==> src/rtl/pipelined_cla_adder_if.sv <==
// rtl/pipelined_cla_adder_if.sv - operand/result handshake bundle for pipelined_cla_adder
interface pipelined_cla_adder_if #(
  parameter int WIDTH = 16
);
  logic             IN_VALID;
  logic             IN_READY;
  logic [WIDTH-1:0] X;
  logic [WIDTH-1:0] Y;
  logic             C0;
  logic             SUB;
  logic             OUT_VALID;
  logic             OUT_READY;
  logic [WIDTH-1:0] S;
  logic             CO;
  logic             OVF;

  modport master (
    output IN_VALID, X, Y, C0, SUB, OUT_READY,
    input  IN_READY, OUT_VALID, S, CO, OVF
  );

  modport slave (
    input  IN_VALID, X, Y, C0, SUB, OUT_READY,
    output IN_READY, OUT_VALID, S, CO, OVF
  );
endinterface

==> src/rtl/pipelined_cla_adder.sv <==
// rtl/pipelined_cla_adder.sv - pipelined carry-lookahead add/sub, one BLOCK-bit group per stage
// Optional signed saturation of S on overflow when CLA_SAT_EN is defined.
module pipelined_cla_adder #(
  parameter int WIDTH = 16,
  parameter int BLOCK = 4
) (
  input logic                  CLK,
  input logic                  RST_N,
  pipelined_cla_adder_if.slave bus
);
  localparam int STAGES = WIDTH / BLOCK;

  if (BLOCK < 1 || BLOCK > 8 || (WIDTH % BLOCK) != 0) begin : g_param_check
    $error("pipelined_cla_adder: WIDTH must be a multiple of BLOCK, BLOCK in 1..8");
  end

  logic             advance;
  logic [WIDTH-1:0] y_eff;

  assign advance      = !bus.OUT_VALID || bus.OUT_READY;
  assign bus.IN_READY = advance;
  assign y_eff        = bus.SUB ? ~bus.Y : bus.Y;

  // Every carry is a flat sum of products from the group carry-in, no rippling.
  function automatic logic [BLOCK:0] lookahead(input logic [BLOCK-1:0] pp,
                                                input logic [BLOCK-1:0] gg,
                                                input logic             cin);
    logic [BLOCK:0] cc;
    logic           term;
    cc    = '0;
    cc[0] = cin;
    for (int i = 1; i <= BLOCK; i++) begin
      term = cin;
      for (int j = 0; j < i; j++) term = term & pp[j];
      cc[i] = term;
      for (int j = 0; j < i; j++) begin
        term = gg[j];
        for (int m = j + 1; m < i; m++) term = term & pp[m];
        cc[i] = cc[i] | term;
      end
    end
    return cc;
  endfunction

  for (genvar k = 0; k < STAGES; k++) begin : g_stage
    localparam int LO  = k * BLOCK;
    localparam int HI  = LO + BLOCK;
    localparam int REM = WIDTH - HI;

    logic [BLOCK-1:0] gx, gy, p, g, grp_sum;
    logic [BLOCK:0]   c;
    logic             cin, vin;
    logic [HI-1:0]    s_raw, s_d, s_q;
    logic             vld_q, c_q;

    if (k == 0) begin : g_src
      assign gx    = bus.X[BLOCK-1:0];
      assign gy    = y_eff[BLOCK-1:0];
      assign cin   = bus.SUB | bus.C0;
      assign vin   = bus.IN_VALID;
      assign s_raw = grp_sum;
    end else begin : g_src
      assign gx    = g_stage[k-1].g_skew.x_q[BLOCK-1:0];
      assign gy    = g_stage[k-1].g_skew.y_q[BLOCK-1:0];
      assign cin   = g_stage[k-1].c_q;
      assign vin   = g_stage[k-1].vld_q;
      assign s_raw = {grp_sum, g_stage[k-1].s_q};
    end

    assign p       = gx ^ gy;
    assign g       = gx & gy;
    assign c       = lookahead(p, g, cin);
    assign grp_sum = p ^ c[BLOCK-1:0];

    // Higher operand groups ride along until their stage sees the carry.
    if (REM > 0) begin : g_skew
      logic [REM-1:0] x_d, y_d, x_q, y_q;
      if (k == 0) begin : g_fwd
        assign x_d = bus.X[WIDTH-1:BLOCK];
        assign y_d = y_eff[WIDTH-1:BLOCK];
      end else begin : g_fwd
        assign x_d = g_stage[k-1].g_skew.x_q[REM+BLOCK-1:BLOCK];
        assign y_d = g_stage[k-1].g_skew.y_q[REM+BLOCK-1:BLOCK];
      end
      always_ff @(posedge CLK) begin
        if (!RST_N) begin
          x_q <= '0;
          y_q <= '0;
        end else if (advance) begin
          x_q <= x_d;
          y_q <= y_d;
        end
      end
    end

    if (k == STAGES - 1) begin : g_last
      logic ovf, ovf_q;
      assign ovf = c[BLOCK] ^ c[BLOCK-1];
`ifdef CLA_SAT_EN
      assign s_d = !ovf ? s_raw :
                   (s_raw[HI-1] ? {1'b0, {(HI-1){1'b1}}} : {1'b1, {(HI-1){1'b0}}});
`else
      assign s_d = s_raw;
`endif
      always_ff @(posedge CLK) begin
        if (!RST_N)       ovf_q <= 1'b0;
        else if (advance) ovf_q <= ovf;
      end
    end else begin : g_mid
      assign s_d = s_raw;
    end

    always_ff @(posedge CLK) begin
      if (!RST_N) begin
        vld_q <= 1'b0;
        s_q   <= '0;
        c_q   <= 1'b0;
      end else if (advance) begin
        vld_q <= vin;
        s_q   <= s_d;
        c_q   <= c[BLOCK];
      end
    end
  end

  assign bus.OUT_VALID = g_stage[STAGES-1].vld_q;
  assign bus.S         = g_stage[STAGES-1].s_q;
  assign bus.CO        = g_stage[STAGES-1].c_q;
  assign bus.OVF       = g_stage[STAGES-1].g_last.ovf_q;
endmodule

==> src/flat_wrapper.sv <==
// flat-port wrapper written by rule: the top's interface ports become plain ports
module pipelined_cla_adder_flat 
#(
  parameter int WIDTH = 16,
  parameter int BLOCK = 4
)
  (CLK, RST_N, bus_IN_VALID, bus_X, bus_Y, bus_C0, bus_SUB, bus_OUT_READY, bus_IN_READY, bus_OUT_VALID, bus_S, bus_CO, bus_OVF);
  pipelined_cla_adder_if #(.WIDTH(WIDTH)) bus_i ();
  input logic CLK;
  input logic RST_N;
  input wire logic [$bits(bus_i.IN_VALID)-1:0] bus_IN_VALID;
  input wire logic [$bits(bus_i.X)-1:0] bus_X;
  input wire logic [$bits(bus_i.Y)-1:0] bus_Y;
  input wire logic [$bits(bus_i.C0)-1:0] bus_C0;
  input wire logic [$bits(bus_i.SUB)-1:0] bus_SUB;
  input wire logic [$bits(bus_i.OUT_READY)-1:0] bus_OUT_READY;
  output wire logic [$bits(bus_i.IN_READY)-1:0] bus_IN_READY;
  output wire logic [$bits(bus_i.OUT_VALID)-1:0] bus_OUT_VALID;
  output wire logic [$bits(bus_i.S)-1:0] bus_S;
  output wire logic [$bits(bus_i.CO)-1:0] bus_CO;
  output wire logic [$bits(bus_i.OVF)-1:0] bus_OVF;
  assign bus_i.IN_VALID = bus_IN_VALID;
  assign bus_i.X = bus_X;
  assign bus_i.Y = bus_Y;
  assign bus_i.C0 = bus_C0;
  assign bus_i.SUB = bus_SUB;
  assign bus_i.OUT_READY = bus_OUT_READY;
  assign bus_IN_READY = bus_i.IN_READY;
  assign bus_OUT_VALID = bus_i.OUT_VALID;
  assign bus_S = bus_i.S;
  assign bus_CO = bus_i.CO;
  assign bus_OVF = bus_i.OVF;
  pipelined_cla_adder #(.WIDTH(WIDTH), .BLOCK(BLOCK)) u_core (.CLK(CLK), .RST_N(RST_N), .bus(bus_i));
endmodule
==> config.mk <==
export PLATFORM = ihp-sg13g2
export DESIGN_NAME = pipelined_cla_adder_flat
export DESIGN_NICKNAME = d
export VERILOG_FILES = /design/src/rtl/pipelined_cla_adder_if.sv /design/src/rtl/pipelined_cla_adder.sv /design/src/flat_wrapper.sv
export SDC_FILE = /design/constraint.sdc
export NUM_CORES = 1
export LEC_CHECK = 0
export BUFFER_PORTS_ARGS = -buffer_cell sg13g2_buf_2
export CORE_UTILIZATION = 35
export CTS_CLUSTER_SIZE = 6
export DETAILED_ROUTE_END_ITERATION = 10
export GPL_TIMING_DRIVEN = 0
export PLACE_DENSITY_LB_ADDON = 0.15
export REMOVE_ABC_BUFFERS = 1
export SLEW_MARGIN = 40
export SYNTH_ARGS = -nofsm -noshare
export SYNTH_HDL_FRONTEND = slang
export SYNTH_SLANG_ARGS = --single-unit
==> constraint.sdc <==
create_clock -name CLK -period 1.9 [get_ports CLK]
set_clock_uncertainty 0.2 [all_clocks]
set_input_delay 0.095 -clock CLK [delete_from_list [all_inputs] [get_ports CLK]]
set_output_delay 0.095 -clock CLK [all_outputs]
set_load 0.05 [all_outputs]
==> run_results.csv, run 1 <==
group,metric,value,unit
drt,detailedRoute.firstPassIterationCount,4,
floorplan,fp.coreArea,24400,µm²
timing,worst_slew_margin_rel,0.889,
synth,synth-main-ff-cell,"dfrbpq_1",
synth,synth_cells,542,
floorplan,floorplan.die.height,193,µm
global_route,antenna_found_initial,0,
clocking,cts-buffers-inserted,17,
floorplan,floorplan.initialDensity,0.357,
timing,report.final.hold_viol_count,0,
global_route,grt-ovfl-total,0,
floorplan,design.portCount,58,
synth,ys_seq_area_frac,0.545,
worst_setup_path,worstSetupStartpointType,"input pin",
drt,drt-vias-per-instance,4.99,
clocking,post_cts.repair.setup_buffers,0,
synth,synth_area_per_cell,16.1,µm²
timing,max_freq,581,MHz
finish,antenna_cells,0,
timing,final_period_minus_worst_setup_slack,1.72,ns
synth,distinct_cell_type_count_after_synthesis,30,
drt,drtIter0Drc,156,
synth,ys_seq_elements,97,
finish,instances_no_fill,780,
global_route,vias_in_the_first_global_route,4218,
timing,worstMarginPinSlew,0.279,ns
clocking,cts-htree-levels,4,
drt,drtAntennaViolNets,0,
global_route,global_route.usage.total,0.0589,
synth,post-synth-top-area-fraction,0.545,
synth,synth_top_area_cell,"dfrbpq_1",
placed_design,dp.cells,712,
drt,postRouteWirelength,15200,µm
worst_setup_path,cp_data_required_time,1.87,ns
worst_setup_path,cp.arrival,1.69,ns
hold_path,classification_of_the_worst_slack_hold_path,"input pin to register",
power,vdd_drop_max,16.2,mV
synth,synthTopCellsByCount,"142 x nand2_1, 97 x dfrbpq_1, 82 x a21oi_1, 55 x nor2_1, 24 x xnor2_1",
placed_design,numPortBuffers,57,
clocking,clock_tree.root_cell,"buf_8",
outcome,run_status,"finished, violations left",
drt,remaining_drc_errors,0,
power,power_leakage,870,nW
finish,areaGrowthSynthToFinish,31.1,%
synth,synth_most_common_cell,"nand2_1",
synth,ys_warn_count,1,
global_route,first_pass_grt_wire_length,25100,µm
worst_setup_path,criticalPathCategory,"input pin to register",
drt,wl_per_cell,19.5,µm
clocking,worstSkewPairLatency,0.30,ns
power,power_density,459,nW/µm²
worst_setup_path,critical_path_peak_fanout,8,
timing,setup_viol,0,
synth,ys_top_cells_by_area,"dfrbpq_1 55%, nand2_1 12%, a21oi_1 8.5%, nor2_1 4.6%, xnor2_1 4.0%",
clocking,cts.reportedPaths.clkPinSlew,0.03,ns
floorplan,chipWidth,193,µm
timing,number_of_max_fanout_violations_in_the_final_report,1,
run,maxCapViolCount,0,
floorplan,num_rows,41,
timing,finalMaxSlewViolations,0,
floorplan,die_area,37200,µm²
placed_design,place_congestion,0.466,
timing,min_period_over_period,0.906,
placed_design,detailed_place_hpwl,11300,µm
clocking,tritoncts,"done",
global_route,grt_max_degree,17,
timing,setup_repair_after_global_routing_missed_its_margin,"false",
synth,synth.cell_area,8720,µm²
outcome,failed_checks,"max-fanout violations",
finish,nets,805,
power,power.total,5.24,mW
clocking,clock_sink_count,97,
clocking,clockBufferDepth,2,
worst_setup_path,kind_of_end_point_of_the_critical_path,"register",
floorplan,n_tap_cell,0,
drt,dr_total_vias,3896,
finish,drive_gt1_frac,0.114,
power breakdown:
part	switching [mW]	total, mW	internal (mW)
clock	0.635	1.92	1.28
combinational	0.190	0.363	0.173
sequential	0.0461	2.96	2.91
total	0.871	5.24	4.37
timing repair:
action | in CTS | in global routing
hold buffers | 37 | 0
resized for setup | 6 | 4
endpoints found under the setup margin | 16 | 15
pin swaps | 0 | 0
endpoints found under the hold margin | 40 | 0
state kept, by name, indices dropped and copies added, names as in the netlist:
| register | count |
|---|---|
| u_core.g_stage.g_skew.x_q | 24 |
| u_core.g_stage.g_skew.y_q | 24 |
| u_core.g_stage.s_q | 24 |
| u_core.bus.S | 16 |
| u_core.g_stage.c_q | 3 |
| u_core.g_stage.vld_q | 3 |
| u_core.bus.CO | 1 |
| u_core.bus.OUT_VALID | 1 |
| u_core.bus.OVF | 1 |
area by class of cell:
cell class,instances,area (µm²)
Tie cell,97,704
Timing Repair Buffer,148,1540
Multi-Input combinational cell,401,3570
Sequential cell,97,4750
Fill cell,1480,13000
Clock inverter,15,81.6
Clock buffer,17,749
Inverter,5,29.0
per-layer routing:
layer	vias to the layer above	wire length, µm	global-route usage
Metal1	2216	-	-
Metal2	1664	8810	0.153
Metal3	16	6350	0.0894
Metal4	0	54	0
Metal5	-	0	0
kinds of logic (layout without fill, tap and decap cells):
family / after synthesis / count (layout) / synth area share
flops: 97 / 97 / 0.545
compound gates: 110 / 110 / 0.117
xor+xnor: 42 / 42 / 0.0699
other cells: 1 / 97 / 0.000833
buf+inv: 43 / 185 / 0.0450
simple gates: 249 / 249 / 0.222
worst max-delay path, stage by stage:
cell,delay (ns)
buf_2,0.05
buf_1,0.24
buf_2,0.22
buf_1,0.23
xor2_1,0.17
or2_1,0.10
dlygate4sd3_1,0.37
nand4_1,0.11
o21ai_1,0.10
path summary, 6_finish.rpt:
| check | cells past startpoint | end | start | slack [ns] |
|---|---|---|---|---|
| worst max register to register | 10 | u_core.g_stage[0].g_skew.x_q[10] | u_core.bus.OUT_VALID | 0.20 |
| worst min register to register | 2 | u_core.bus.S[4] | u_core.bus.S[4] | 0.09 |
| worst min-delay path | 6 | u_core.g_stage[0].c_q | bus_Y[3] | 0.06 |
| worst max-delay path | 9 | u_core.g_stage[0].c_q | bus_SUB | 0.18 |
cells in the final DEF (no fill, tap or decap), drive strengths merged, types with 2 or more instances in the layout:
cell	n
a21oi	83
nor4	2
tiehi	97
a22oi	3
o21ai	22
and2	4
dlygate4sd3	37
nor2b	4
nor2	56
nand2b	3
or2	3
xnor2	24
nand4	3
xor2	18
a221oi	2
inv	20
buf	128
nand2	144
nor3	25
dfrbpq	97
nand3	4
metrics by stage:
| stage | setup TNS [ns] | setup WS (ns) | cell area [µm²] | hold slack [ns] | util |
|---|---|---|---|---|---|
| after CTS | 0 | 0.0332 | 11400 | 0.0381 | 0.468 |
| after detailed placement | -0.526 | -0.0898 | 9970 | 0.0749 | 0.408 |
| after floorplan | -216.62 | -2.31 | 9050 | -0.0204 | - |
| final | 0 | 0.178 | 11400 | 0.0611 | 0.468 |
| after global placement | -420.37 | -4.42 | 9570 | 0.0713 | 0.392 |
| after global routing | 0 | 0.0598 | 11400 | 0.105 | 0.468 |
No activity file was read; power rests on OpenSTA's default activity.
==> inputs of run 2 (changes only) <==
--- a/config.mk
+++ b/config.mk
@@ -6,7 +6,7 @@
 export NUM_CORES = 1
 export LEC_CHECK = 0
 export BUFFER_PORTS_ARGS = -buffer_cell sg13g2_buf_2
-export CORE_UTILIZATION = 35
+export CORE_UTILIZATION = 63
 export CTS_CLUSTER_SIZE = 6
 export DETAILED_ROUTE_END_ITERATION = 10
 export GPL_TIMING_DRIVEN = 0
==> run_results.csv, run 2 (synthesized netlist as in run 1, its figures left out) <==
group,metric,value,unit
outcome,run_status,"finished, violations left",
outcome,failed_checks,"negative hold slack, max-fanout violations",
global_route,grt-ovfl-total,0,
timing,final_period_minus_worst_setup_slack,1.78,ns
timing,number_of_max_fanout_violations_in_the_final_report,1,
global_route,global_route.usage.total,0.0942,
worst_setup_path,worstSetupStartpointType,"register",
power,switching_power,0.765,mW
timing,report.final.hold_viol_count,1,
drt,wl_per_cell,20.0,µm
worst_setup_path,reg2reg_to,"u_core.g_stage[0].c_q",
power,vdd_drop_max,5.34,mV
timing,max_freq,560,MHz
clocking,post_cts.repair.setup_buffers,0,
floorplan,fp.coreArea,13300,µm²
finish,drive_gt1_frac,0.114,
drt,drtAntennaViolNets,0,
global_route,grt_max_degree,17,
worst_setup_path,critical_path_peak_fanout,8,
drt,detailedRoute.firstPassIterationCount,4,
timing,finalMaxSlewViolations,0,
clocking,clock_tree.root_cell,"buf_4",
drt,postRouteWirelength,15600,µm
worst_setup_path,kind_of_end_point_of_the_critical_path,"register",
timing,whs,-0.00381,ns
finish,instances_no_fill,782,
finish,final_cell_mix,"142 x nand2_1, 97 x dfrbpq_1, 97 x tiehi, 82 x a21oi_1, 62 x buf_2",
worst_setup_path,length_in_cells_of_the_worst_reg_to_reg_path,9,
finish,antenna_cells,0,
power,swShare,0.170,
timing,worstMarginPinSlew,0.228,ns
timing,setup_repair_after_global_routing_missed_its_margin,"false",
run,maxCapViolCount,0,
floorplan,design.portCount,58,
finish,sequential_cell_area,4750,µm²
clocking,cts.reportedPaths.clkPinSlew,0.04,ns
drt,drtIter0Drc,278,
power,pwr-share-clk,0.261,
finish,nets,807,
finish,leading_cell_type_in_the_layout_fill_and_taps_excluded,"nand2_1",
clocking,cts-htree-levels,4,
timing,worst_slew_margin_rel,0.909,
hold_path,classification_of_the_worst_slack_hold_path,"input pin to register",
hold_path,worstHoldEndpoint,"u_core.g_stage[0].g_skew.y_q[4]",
power,power_density,406,nW/µm²
power,power.share.sequential,0.655,
hold_path,min-delay-start,"bus_SUB",
placed_design,dp.cells,711,
clocking,cts-buffers-inserted,17,
placed_design,placement.setup.worst_slack,-0.00503,ns
drt,drt-vias-per-instance,5.43,
global_route,antenna_found_initial,0,
clocking,clock_sink_count,97,
clocking,worstSkewPairLatency,0.33,ns
placed_design,postPlaceCellArea,9960,µm²
power,power.total,4.51,mW
floorplan,die_area,23300,µm²
placed_design,place_congestion,0.468,
finish,areaGrowthSynthToFinish,27.3,%
finish,nFillCells,490,
global_route,first_pass_grt_wire_length,25900,µm
floorplan,floorplan.die.height,153,µm
placed_design,numPortBuffers,57,
finish,multi_input_area,3570,µm²
worst_setup_path,regToRegSetupSlack,0.12,ns
worst_setup_path,criticalPathCategory,"register to register",
placed_design,detailed_place_hpwl,11400,µm
timing,setup_viol,0,
worst_setup_path,cp_data_required_time,1.92,ns
hold_path,hold-path-cell-count,5,
timing,min_period_over_period,0.939,
worst_setup_path,worst_r2r_startpoint,"u_core.bus.OUT_VALID",
finish,biggestRegsByFlops,"u_core.g_stage.g_skew.x_q: 24 flops, u_core.g_stage.g_skew.y_q: 24 flops, u_core.g_stage.s_q: 24 flops",
clocking,clockBufferDepth,2,
timing,setup_slack,0.115,ns
floorplan,chipWidth,153,µm
drt,remaining_drc_errors,0,
finish,post-route-util,0.836,
floorplan,n_tap_cell,0,
clocking,tritoncts,"done",
global_route,vias_in_the_first_global_route,4300,
floorplan,floorplan.initialDensity,0.656,
power,cellInternalPower,3.74,mW
finish,finalInstanceArea,11100,µm²
drt,dr_total_vias,4244,
power,p_comb_frac,0.084,
power,power_leakage,213,nW
floorplan,num_rows,30,
worst_setup_path,cp.arrival,1.80,ns
timing,timing.setup.tns,0,ns
-- run 2: changes by cell type in the layout (fill, tap and decap cells not counted) --
cell           change
buf_16            -16
buf_2              +1
buf_4              -1
buf_8             +15
dlygate4sd3_1      +3
nor2b_1            -1
nor2b_2            +1
-- run 2: power by group through the flow --
stage / Combinational [mW] / Clock (mW) / Sequential, mW
after CTS: 0.369 / 1.19 / 2.95
final: 0.380 / 1.18 / 2.95
after floorplan: 0.188 / 0 / 2.99
after global routing: 0.422 / 1.27 / 2.96
after detailed placement: 0.307 / 0 / 2.98
after global placement: 0.290 / 0 / 2.98
-- run 2: repair_timing --
item / CTS / global route
hold buffers: 39 / 1
setup endpoints to repair: 8 / 18
pin swaps: 0 / 0
gates resized for setup: 1 / 7
hold endpoints to repair: 43 / 6
cloned: 0 / 0
-- run 2: final cells by class --
cell class	count	area share
clock buffer	17	0.0353
multi-input combinational	401	0.322
timing repair buffer	150	0.142
inverter	5	0.00262
tie	97	0.0634
clock inverter	15	0.00736
sequential	97	0.428
-- run 2: critical path: stages (launching register included) --
cell           delay, ns
dfrbpq_1            0.18
nor2b_2             0.11
buf_1               0.11
buf_2               0.14
inv_2               0.04
buf_1               0.13
buf_4               0.15
nand4_1             0.12
o21ai_1             0.11
dlygate4sd3_1       0.38
-- run 2: how the worst max path moves through the flow --
stage / from / endpoint / slack [ns]
2_1_floorplan: u_core.bus.OUT_VALID / u_core.bus.S[15] / -2.31
6_report: u_core.bus.OUT_VALID / u_core.g_stage[0].c_q / 0.12
3_5_place_dp: u_core.bus.OUT_VALID / u_core.g_stage[0].g_skew.y_q[5] / -0.005
5_1_grt: u_core.bus.OUT_VALID / u_core.g_stage[0].c_q / 0.006
3_3_place_gp: u_core.bus.OUT_VALID / u_core.g_stage[0].s_q[3] / -3.87
4_1_cts: bus_SUB / u_core.g_stage[0].c_q / 0.01
-- run 2: routing by layer --
metal | track usage | vias up | wire [µm]
Metal1 | - | 2220 | -
Metal2 | 0.265 | 1886 | 9280
Metal3 | 0.124 | 136 | 5600
Metal4 | 0.00726 | 2 | 741
Metal5 | 0 | - | 1
==> inputs of run 3 (changes only) <==
--- a/config.mk
+++ b/config.mk
@@ -11,6 +11,7 @@
 export DETAILED_ROUTE_END_ITERATION = 10
 export GPL_TIMING_DRIVEN = 0
 export PLACE_DENSITY_LB_ADDON = 0.15
+export RECOVER_POWER = 50
 export REMOVE_ABC_BUFFERS = 1
 export SLEW_MARGIN = 40
 export SYNTH_ARGS = -nofsm -noshare
==> run_results.csv, run 3 (synthesized netlist as in run 1, its figures left out) <==
group,metric,value,unit
global_route,first_pass_grt_wire_length,25900,µm
worst_setup_path,cp_data_required_time,1.92,ns
placed_design,numPortBuffers,57,
finish,nets,807,
worst_setup_path,critPathCapture,"u_core.g_stage[0].c_q",
worst_setup_path,length_in_cells_of_the_worst_reg_to_reg_path,9,
floorplan,floorplan.die.height,153,µm
worst_setup_path,worst_setup_path_start,"u_core.bus.OUT_VALID",
timing,finalMaxSlewViolations,0,
drt,detailedRoute.firstPassIterationCount,5,
drt,drtAntennaViolNets,0,
global_route,grt-ovfl-total,0,
drt,drt-vias-per-instance,5.41,
timing,min_period_over_period,0.935,
clocking,clockBufferDepth,2,
finish,antenna_cells,0,
floorplan,die_area,23300,µm²
global_route,antenna_found_initial,0,
placed_design,dp.cells,711,
global_route,vias_in_the_first_global_route,4300,
worst_setup_path,worstSetupStartpointType,"register",
timing,final_period_minus_worst_setup_slack,1.78,ns
timing,report.final.hold_viol_count,0,
power,power_density,407,nW/µm²
timing,worstMarginPinSlew,0.248,ns
power,vdd_drop_max,5.42,mV
timing,setup_repair_after_global_routing_missed_its_margin,"false",
floorplan,design.portCount,58,
placed_design,detailed_place_hpwl,11400,µm
timing,worst_slew_margin_rel,0.901,
worst_setup_path,kind_of_end_point_of_the_critical_path,"register",
hold_path,hold-path-cell-count,5,
drt,remaining_drc_errors,0,
outcome,run_status,"finished, violations left",
clocking,cts.reportedPaths.clkPinSlew,0.04,ns
floorplan,num_rows,30,
worst_setup_path,criticalPathCategory,"register to register",
timing,timing.setup.tns,0,ns
global_route,global_route.usage.total,0.0942,
floorplan,n_tap_cell,0,
finish,instances_no_fill,782,
finish,nFillCells,505,
clocking,post_cts.repair.setup_buffers,0,
hold_path,classification_of_the_worst_slack_hold_path,"input pin to register",
clocking,cts-buffers-inserted,17,
timing,max_freq,563,MHz
worst_setup_path,cp.arrival,1.80,ns
finish,final_cell_mix,"142 x nand2_1, 97 x dfrbpq_1, 97 x tiehi, 82 x a21oi_1, 66 x buf_1",
outcome,failed_checks,"max-fanout violations",
clocking,tritoncts,"done",
worst_setup_path,regToRegSetupSlack,0.12,ns
worst_setup_path,worst_r2r_startpoint,"u_core.bus.OUT_VALID",
finish,drive_gt1_frac,0.0895,
run,maxCapViolCount,0,
finish,biggestRegsByFlops,"u_core.g_stage.g_skew.x_q: 24 flops, u_core.g_stage.g_skew.y_q: 24 flops, u_core.g_stage.s_q: 24 flops",
floorplan,floorplan.initialDensity,0.656,
timing,number_of_max_fanout_violations_in_the_final_report,1,
clocking,clock_tree.root_cell,"buf_4",
worst_setup_path,reg2reg_to,"u_core.g_stage[0].c_q",
finish,leading_cell_type_in_the_layout_fill_and_taps_excluded,"nand2_1",
drt,dr_total_vias,4231,
global_route,grt_max_degree,17,
finish,areaGrowthSynthToFinish,26.9,%
clocking,cts-htree-levels,4,
worst_setup_path,critical_path_peak_fanout,8,
clocking,clock_sink_count,97,
drt,drtIter0Drc,296,
clocking,worstSkewPairLatency,0.33,ns
floorplan,chipWidth,153,µm
timing,setup_viol,0,
power,power_leakage,212,nW
drt,postRouteWirelength,15600,µm
floorplan,fp.coreArea,13300,µm²
placed_design,place_congestion,0.468,
drt,wl_per_cell,19.9,µm
## run 3: layer usage
metal | up-vias | wire length (µm) | track usage
Metal1 | 2221 | - | -
Metal2 | 1871 | 9270 | 0.265
Metal3 | 139 | 5550 | 0.124
Metal4 | 0 | 761 | 0.00726
Metal5 | - | 0 | 0
## run 3: where the power goes
group          switching [mW]  internal, mW  total [mW]
Clock                   0.515         0.659        1.17
Combinational           0.200         0.176       0.377
Sequential             0.0482          2.90        2.95
Total                   0.763          3.74        4.50
## run 3: stage by stage
stage | utilization | cell area [µm²] | total power, mW | hold WS [ns] | worst slack, ns
after floorplan | - | 9050 | 3.18 | -0.0204 | -2.31
after global placement | 0.720 | 9570 | 3.27 | 0.0696 | -3.87
after detailed placement | 0.750 | 9960 | 3.29 | 0.0741 | -0.00503
after CTS | 0.834 | 11100 | 4.51 | 0.0575 | 0.0140
after global routing | 0.833 | 11100 | 4.65 | 0.00362 | 0.00668
final | 0.833 | 11100 | 4.50 | 0.000122 | 0.123
## run 3: critical path, cell delays in order, from the launching register on
cell           delay [ns]
dfrbpq_1             0.18
nor2b_2              0.11
buf_1                0.10
buf_2                0.13
inv_2                0.04
buf_1                0.13
buf_4                0.15
nand4_1              0.12
o21ai_1              0.11
dlygate4sd3_1        0.39
## run 3: worst min path at each step
| stage | startpoint | end | slack (ns) |
|---|---|---|---|
| after floorplan | RST_N | u_core.bus.OUT_VALID | -0.02 |
| after global placement | bus_X[6] | u_core.g_stage[0].g_skew.x_q[2] | 0.07 |
| after detailed placement | bus_X[4] | u_core.g_stage[0].g_skew.x_q[0] | 0.07 |
| after CTS | bus_SUB | u_core.g_stage[0].g_skew.y_q[7] | 0.06 |
| after global routing | bus_SUB | u_core.g_stage[0].g_skew.y_q[4] | 0.004 |
| final | bus_SUB | u_core.g_stage[0].g_skew.y_q[4] | 0.0001 |
## run 3: timing repair
action                                  in CTS  in global routing
hold buffers                                39                  1
resized for setup                            1                  7
endpoints found under the setup margin       8                 18
endpoints found under the hold margin       43                  6
## run 3: layout make-up
cell class	instances	area, µm²	area share
Clock inverter	15	81.6	0.00738
Multi-Input combinational cell	401	3570	0.323
Timing Repair Buffer	150	1540	0.139
Clock buffer	17	392	0.0354
Tie cell	97	704	0.0636
Inverter	5	29.0	0.00262
Sequential cell	97	4750	0.429
